File: src/rtl/uart6551_autobaud.sv
// uart6551_autobaud: automatic baud-rate detector for the uart6551 receive
// path. Once armed it times the low start bit of a character whose LSB is 1,
// picks the standard rate whose nominal bit period is closest to the
// measurement, and reports that rate code with its x16 divisor.
//
// Ports:
//   clk_i   - clock (single domain)
//   rst_ni  - asynchronous active-low reset
//   en_i    - arm detector; low aborts any measurement
//   rxd_i   - raw serial input, asynchronous, idle high
//   busy_o  - high while measuring or searching the rate table
//   done_o  - one-cycle pulse, valid rate found (code_o/div_o updated)
//   err_o   - one-cycle pulse, no rate within tolerance or counter saturated
//   code_o  - detected rate code 1..21 (divisor-table numbering)
//   div_o   - x16 divisor for code_o
module uart6551_autobaud #(
  parameter int unsigned pClkFreq     = 100,
  parameter int unsigned pCounterBits = 24,
  parameter int unsigned pTolShift    = 3
) (
  input  logic                    clk_i,
  input  logic                    rst_ni,
  input  logic                    en_i,
  input  logic                    rxd_i,
  output logic                    busy_o,
  output logic                    done_o,
  output logic                    err_o,
  output logic [4:0]              code_o,
  output logic [pCounterBits-1:0] div_o
);

  localparam int unsigned CW = pCounterBits;
  // Clock in units of 0.01 Hz so the fractional rates stay integer.
  localparam logic [63:0] CLK_X100 = 64'(pClkFreq) * 64'd100_000_000;
  localparam logic [CW-1:0] CNT_PRE = {{(CW-1){1'b1}}, 1'b0};

  typedef enum logic [2:0] {
    IDLE, WAIT_HIGH, WAIT_START, MEASURE, SEARCH, RESULT
  } state_t;

  // Baud rate times 100 for each code; zero marks unused codes.
  function automatic logic [31:0] baud_x100(input logic [4:0] k);
    case (k)
      5'd1:    baud_x100 = 32'd5000;
      5'd2:    baud_x100 = 32'd7500;
      5'd3:    baud_x100 = 32'd10992;
      5'd4:    baud_x100 = 32'd13458;
      5'd5:    baud_x100 = 32'd15000;
      5'd6:    baud_x100 = 32'd30000;
      5'd7:    baud_x100 = 32'd60000;
      5'd8:    baud_x100 = 32'd120000;
      5'd9:    baud_x100 = 32'd180000;
      5'd10:   baud_x100 = 32'd240000;
      5'd11:   baud_x100 = 32'd360000;
      5'd12:   baud_x100 = 32'd480000;
      5'd13:   baud_x100 = 32'd720000;
      5'd14:   baud_x100 = 32'd960000;
      5'd15:   baud_x100 = 32'd1920000;
      5'd16:   baud_x100 = 32'd3840000;
      5'd17:   baud_x100 = 32'd5760000;
      5'd18:   baud_x100 = 32'd11520000;
      5'd19:   baud_x100 = 32'd23040000;
      5'd20:   baud_x100 = 32'd46080000;
      5'd21:   baud_x100 = 32'd92160000;
      default: baud_x100 = 32'd0;
    endcase
  endfunction

  // Nominal bit period in clocks, rounded to nearest.
  function automatic logic [CW-1:0] period_of(input logic [31:0] b);
    logic [63:0] q;
    if (b == 32'd0) q = 64'd0;
    else            q = (CLK_X100 + {33'd0, b[31:1]}) / {32'd0, b};
    return q[CW-1:0];
  endfunction

  // x16 divisor, truncated.
  function automatic logic [CW-1:0] divisor_of(input logic [31:0] b);
    logic [63:0] q;
    if (b == 32'd0) q = 64'd0;
    else            q = CLK_X100 / {28'd0, b, 4'd0};
    return q[CW-1:0];
  endfunction

  logic [CW-1:0] per_tab [32];
  logic [CW-1:0] div_tab [32];

  for (genvar g = 0; g < 32; g++) begin : g_tab
    assign per_tab[g] = period_of(baud_x100(5'(g)));
    assign div_tab[g] = divisor_of(baud_x100(5'(g)));
  end

  state_t        state, state_next;
  logic [1:0]    sync;
  logic          rxs;
  logic [CW-1:0] cnt, meas;
  logic [4:0]    k, best_code;
  logic [CW:0]   best_err, cur_err;
  logic          sat, in_tol, fire_done, fire_err;
  logic [CW-1:0] tol;

  assign rxs = sync[1];

  // Two-flop synchroniser for the asynchronous serial line (idle high).
  always_ff @(posedge clk_i or negedge rst_ni) begin
    if (!rst_ni) sync <= 2'b11;
    else         sync <= {sync[0], rxd_i};
  end

  // Distance of the current table entry and tolerance check of the best one.
  always_comb begin
    cur_err = {(CW+1){1'b0}};
    if (meas >= per_tab[k]) cur_err = {1'b0, meas} - {1'b0, per_tab[k]};
    else                    cur_err = {1'b0, per_tab[k]} - {1'b0, meas};
    tol    = per_tab[best_code] >> pTolShift;
    in_tol = (best_err <= {1'b0, tol});
  end

  // FSM state register.
  always_ff @(posedge clk_i or negedge rst_ni) begin
    if (!rst_ni) state <= IDLE;
    else         state <= state_next;
  end

  // FSM next state and result pulses.
  always_comb begin
    state_next = state;
    fire_done  = 1'b0;
    fire_err   = 1'b0;
    if (!en_i) begin
      state_next = IDLE;
    end else begin
      case (state)
        IDLE:       state_next = WAIT_HIGH;
        // Only a line seen high first can give a genuine start edge.
        WAIT_HIGH:  if (rxs) state_next = WAIT_START; else state_next = WAIT_HIGH;
        WAIT_START: if (!rxs) state_next = MEASURE; else state_next = WAIT_START;
        MEASURE: begin
          if (rxs)                 state_next = SEARCH;
          else if (cnt == CNT_PRE) state_next = RESULT;  // counter hits all-ones now
          else                     state_next = MEASURE;
        end
        SEARCH:     if (k == 5'd21) state_next = RESULT; else state_next = SEARCH;
        RESULT: begin
          state_next = IDLE;
          if (sat || !in_tol) fire_err  = 1'b1;
          else                fire_done = 1'b1;
        end
        default:    state_next = IDLE;
      endcase
    end
  end

  // Period counter, capture and sequential minimum-error search.
  always_ff @(posedge clk_i or negedge rst_ni) begin
    if (!rst_ni) begin
      cnt       <= {CW{1'b0}};
      meas      <= {CW{1'b0}};
      sat       <= 1'b0;
      k         <= 5'd0;
      best_code <= 5'd0;
      best_err  <= {(CW+1){1'b0}};
    end else begin
      case (state)
        WAIT_START: begin
          cnt <= {{(CW-1){1'b0}}, 1'b1};
          sat <= 1'b0;
        end
        MEASURE: begin
          if (rxs) begin
            meas      <= cnt;
            k         <= 5'd1;
            best_code <= 5'd1;
            best_err  <= {(CW+1){1'b1}};
          end else begin
            cnt <= cnt + {{(CW-1){1'b0}}, 1'b1};
            if (cnt == CNT_PRE) sat <= 1'b1;
          end
        end
        SEARCH: begin
          // Strictly smaller only, so ties keep the lower code.
          if (cur_err < best_err) begin
            best_err  <= cur_err;
            best_code <= k;
          end
          k <= k + 5'd1;
        end
        default: ;
      endcase
    end
  end

  // Registered outputs; code/div only move on a successful detection.
  always_ff @(posedge clk_i or negedge rst_ni) begin
    if (!rst_ni) begin
      busy_o <= 1'b0;
      done_o <= 1'b0;
      err_o  <= 1'b0;
      code_o <= 5'd0;
      div_o  <= {CW{1'b0}};
    end else begin
      busy_o <= (state_next == MEASURE) || (state_next == SEARCH);
      done_o <= fire_done;
      err_o  <= fire_err;
      if (fire_done) begin
        code_o <= best_code;
        div_o  <= div_tab[best_code];
      end
    end
  end

endmodule

File: config.mk
export PLATFORM = asap7
export DESIGN_NAME = uart6551_autobaud
export DESIGN_NICKNAME = d
export VERILOG_FILES = /design/src/rtl/uart6551_autobaud.sv
export SDC_FILE = /design/constraint.sdc
export NUM_CORES = 1
export LEC_CHECK = 0
export BUFFER_PORTS_ARGS = -buffer_cell BUFx2_ASAP7_75t_R
export CELL_PAD_IN_SITES_DETAIL_PLACEMENT = 0
export CELL_PAD_IN_SITES_GLOBAL_PLACEMENT = 1
export CORE_MARGIN = 2
export CORE_UTILIZATION = 47
export CORNER = TC
export CTS_BUF_LIST = BUFx4_ASAP7_75t_R
export DETAILED_ROUTE_END_ITERATION = 16
export PLACE_DENSITY_LB_ADDON = 0.1
export SLEW_MARGIN = 25
export SYNTH_ARGS = -nofsm -noshare
export SYNTH_HDL_FRONTEND = slang
export SYNTH_SLANG_ARGS = --single-unit
File: constraint.sdc
# times in ps, capacitances in fF
create_clock -name clk_i -period 670 [get_ports clk_i]
set_clock_uncertainty 10 [all_clocks]
set_input_delay 33.5 -clock clk_i [delete_from_list [all_inputs] [get_ports clk_i]]
set_output_delay 33.5 -clock clk_i [all_outputs]
set_load 1 [all_outputs]
==> summary.txt <==
Timing
  • Slew margin rel.: 30.9%
  • Final Hold Fails: 0
  • Setup violators final: 30
  • Fmax: 1400 MHz
  • Tmin final: 712 ps
  • Slew Viols, Final: 0
  • Final WS setup: -42.3 ps
  • Measured slew at the worst slew-check pin: 221 ps
  • Final Cycle Share: 106%
  • RSZ-0062 raised after global routing: yes

Route
  • M3 Wirelength: 1.75 mm
  • Drt first pass iters: 4
  • 1st-iter DRT viols: 291
  • Final wirelength: 3.52 mm
  • Wire length on M2: 1.45 mm
  • Post-DRT Antenna Nets: 0
  • M4 wire length: 270 um
  • DRC viols: 0
  • Vias after detailed routing: 12.0k
  • WL per Instance: 2.16 um
  • DR vias/cell: 7.34

Global route
  • Total gr overflow: 0
  • Vias in the first global route: 10.6k
  • Global-route usage over all layers: 8.84%
  • Largest net degree at the start of global routing: 59
  • First-pass GRT wire length: 5.55 mm

Die
  • Initial Util: 48.3%
  • Total core area: 314 um^2
  • Chip height: 22.0 um
  • # rows: 65
  • Die ar.: 482 um^2
  • I/O Pins: 36
  • Die width: 22.0 um

Final layout
  • Share of cells above drive strength 1: 45.5%
  • Fillcell total: 1804
  • Final core occ: 57.7%
  • Fin nets: 1496
  • Syn-to-layout area delta: 19.4%
  • N_diodes: 0
  • Final non-filler cell area: 181 um^2

Clock network
  • CTS tree: done
  • Clk Latency, worst-skew pair: 82 ps
  • Htree depth: 4
  • TritonCTS buffer count: 17
  • Reg clk slew, reported paths: 21 ps
  • Sink Count: 114
  • Clock Tree Root: BUFx4
  • Clock buffer depth: 2

Setup path
  • CP Launch Type: flip-flop
  • Critical Path AT: 762 ps
  • CP Max Fanout: 11
  • WP data required: 720 ps
  • Crit path kind: flip-flop to flip-flop
  • Crit. End Element: flip-flop

Synthesis
  • Syn Std Cell Area: 151 um^2
  • Sequential element share of the synthesized area: 28.5%
  • Mapped Cells: 1169
  • Top post-synthesis cells by area: DFFASRHQNx1 29%, OA21x2 6.2%, AO21x1 5.9%
  • Synth Flop Type: DFFASRHQNx1
  • Most common cell in the netlist: DFFASRHQNx1
  • Yosys reg bits: 114
  • Yosys warns: 1
  • Top cells by count, synth: 114 x DFFASRHQNx1, 102 x AO21x1, 92 x OA21x2
  • Async SR Flop Fraction: 100%
  • Synth top area share: 28.5%
  • Area leader, netlist: DFFASRHQNx1
  • Unique masters post-synth: 52
  • Synthesized area per cell: 0.130 um^2

Place
  • Hpwl dp: 2.79 mm
  • Gpl congestion: 0.622
  • Placement Setup Slack: -48.9 ps
  • Placed Instance Area: 174 um^2
  • Input/output buffers: 28

Power
  • Pwr dens: 9040 mW/mm^2
  • PnR Total Power: 1.63 mW
  • Static Leakage: 164 nW
  • Peak supply drop: 3.11 mV

Run status
  • Outcome: finished with violations
  • Failing checks: negative setup slack

Flow run
  • Max Cap Viol: 0

Hold path
  • Hold Path Class: input pin to flip-flop
==> critical path, stage by stage (launching register included) <==
cell	delay [ps]
DFFASRHQNx1	70
BUFx6f	28
OA21x2	29
NAND2x2	14
AO31x2	25
AND2x4	22
FAx1	23
INVx1	19
AND2x2	22
AO21x1	25
OA31x2	36
OR3x1	24
AO31x2	26
OA222x2	37
MAJx2	29
AND3x4	30
XNOR2x2	36
OA211x2	31
AO21x1	24
AOI211x1	15
OA22x2	42
BUFx6f	27
AO21x1	21
OA21x2	21
==> registers in the layout, summed over array words and instances (netlist names), 3 cells and up <==
register   cells
meas          24
state          3
best_err      25
k              5
code_o         5
div_o         17
cnt           24
best_code      5
==> layout make-up <==
cell class                      count  area (um^2)  share of cell area, %
Sequential cell                   114         43.2                   23.9
Multi-Input combinational cell    898         98.4                   54.4
Tap cell                          130         3.79                   2.10
Clock buffer                       19         1.94                   1.07
Timing Repair Buffer              259         23.9                   13.2
Inverter                           79         3.56                   1.97
Clock inverter                     11        0.816                  0.451
Tie cell                          121         5.29                   2.93
==> logic make-up (layout without fill, tap and decap cells) <==
group	after synthesis	after routing	synth area share, %
AOI/OAI and AO/OA	376	377	29.2
and+or+nand+nor	429	429	26.0
xor gates and xnor gates	63	63	6.74
DFF	114	114	28.5
other	2	121	0.0578
buffers and inverters	156	368	6.83
adders and majority gates	29	29	2.61
==> per-stage QoR <==
| stage | std cells | hold WS [ps] | TNS, ps |
|---|---|---|---|
| 2_1_floorplan | 1288 | -3.17 | -924 |
| 3_3_place_gp | 1560 | 29.1 | -1141 |
| 3_5_place_dp | 1560 | 29.1 | -1235 |
| 4_1_cts | 1623 | 5.34 | -993 |
| 5_1_grt | 1631 | 1.91 | -1746 |
| 6_report | 1631 | 11.0 | -1145 |
==> layer usage <==
metal / global-route usage (%) / vias up / share of wire (%)
M5: 1.49 / 0 / 1.2
M4: 2.04 / 41 / 7.7
M1: - / 4652 / -
M7: 0 / - / 0
M2: 21.4 / 6717 / 41
M6: 0 / 0 / 0
M3: 17.8 / 567 / 50
==> layout by cell type, fill, tap and decap left out, drive strengths merged, types with 9 or more instances in the layout <==
cell type | Yosys | final
OR3 | 44 | 44
OR2 | 44 | 44
OAI21 | 27 | 27
MAJ | 27 | 27
NAND2 | 70 | 70
AND4 | 16 | 16
OA31 | 9 | 9
BUF | 77 | 278
XNOR2 | 35 | 35
TIEHI | 1 | 114
OA211 | 27 | 27
XOR2 | 28 | 28
NOR2 | 42 | 42
OA21 | 92 | 92
AND3 | 87 | 87
AO21 | 103 | 104
AOI21 | 50 | 50
AO211 | 11 | 11
OR4 | 18 | 18
AO221 | 10 | 10
AND2 | 89 | 89
DFFASRHQN | 114 | 114
AO32 | 9 | 9
INV | 79 | 90
==> repair_timing <==
action / in CTS / in global routing
setup endpoints to repair: 30 / 30
setup buffers: 17 / 4
gates resized for setup: 5 / 2
pin swaps: 2 / 1
hold buffers: 14 / 0
cloned: 2 / 2
hold endpoints to repair: 61 / 0
==> path summary, 6_finish.rpt <==
kind | slack, ps | start | endpoint | depth (start not counted)
setup / recovery | -42 | k[2]$_DFFE_PN0P_ | best_err[0]$_DFFE_PN0P_ | 23
hold / removal | 11 | rxd_i | sync[0]$_DFF_PN1_ | 5
hold reg to reg | 40 | sync[0]$_DFF_PN1_ | sync[1]$_DFF_PN1_ | 1
min in group asynchronous | 13 | rst_ni | sync[0]$_DFF_PN1_ | 6
max in group asynchronous | 531 | rst_ni | meas[21]$_DFFE_PN0P_ | 8
setup reg to reg | -42 | k[2]$_DFFE_PN0P_ | best_err[0]$_DFFE_PN0P_ | 23
==> power by group <==
| group | leakage [nW] | total, mW | switching [mW] | internal [mW] |
|---|---|---|---|---|
| logic | 142 | 1.20 | 0.522 | 0.676 |
| clock network | 3.14 | 0.135 | 0.0789 | 0.0563 |
| registers | 18.6 | 0.301 | 0.0781 | 0.223 |
| total | 164 | 1.63 | 0.679 | 0.955 |
(Power assumes the default switching activity.)
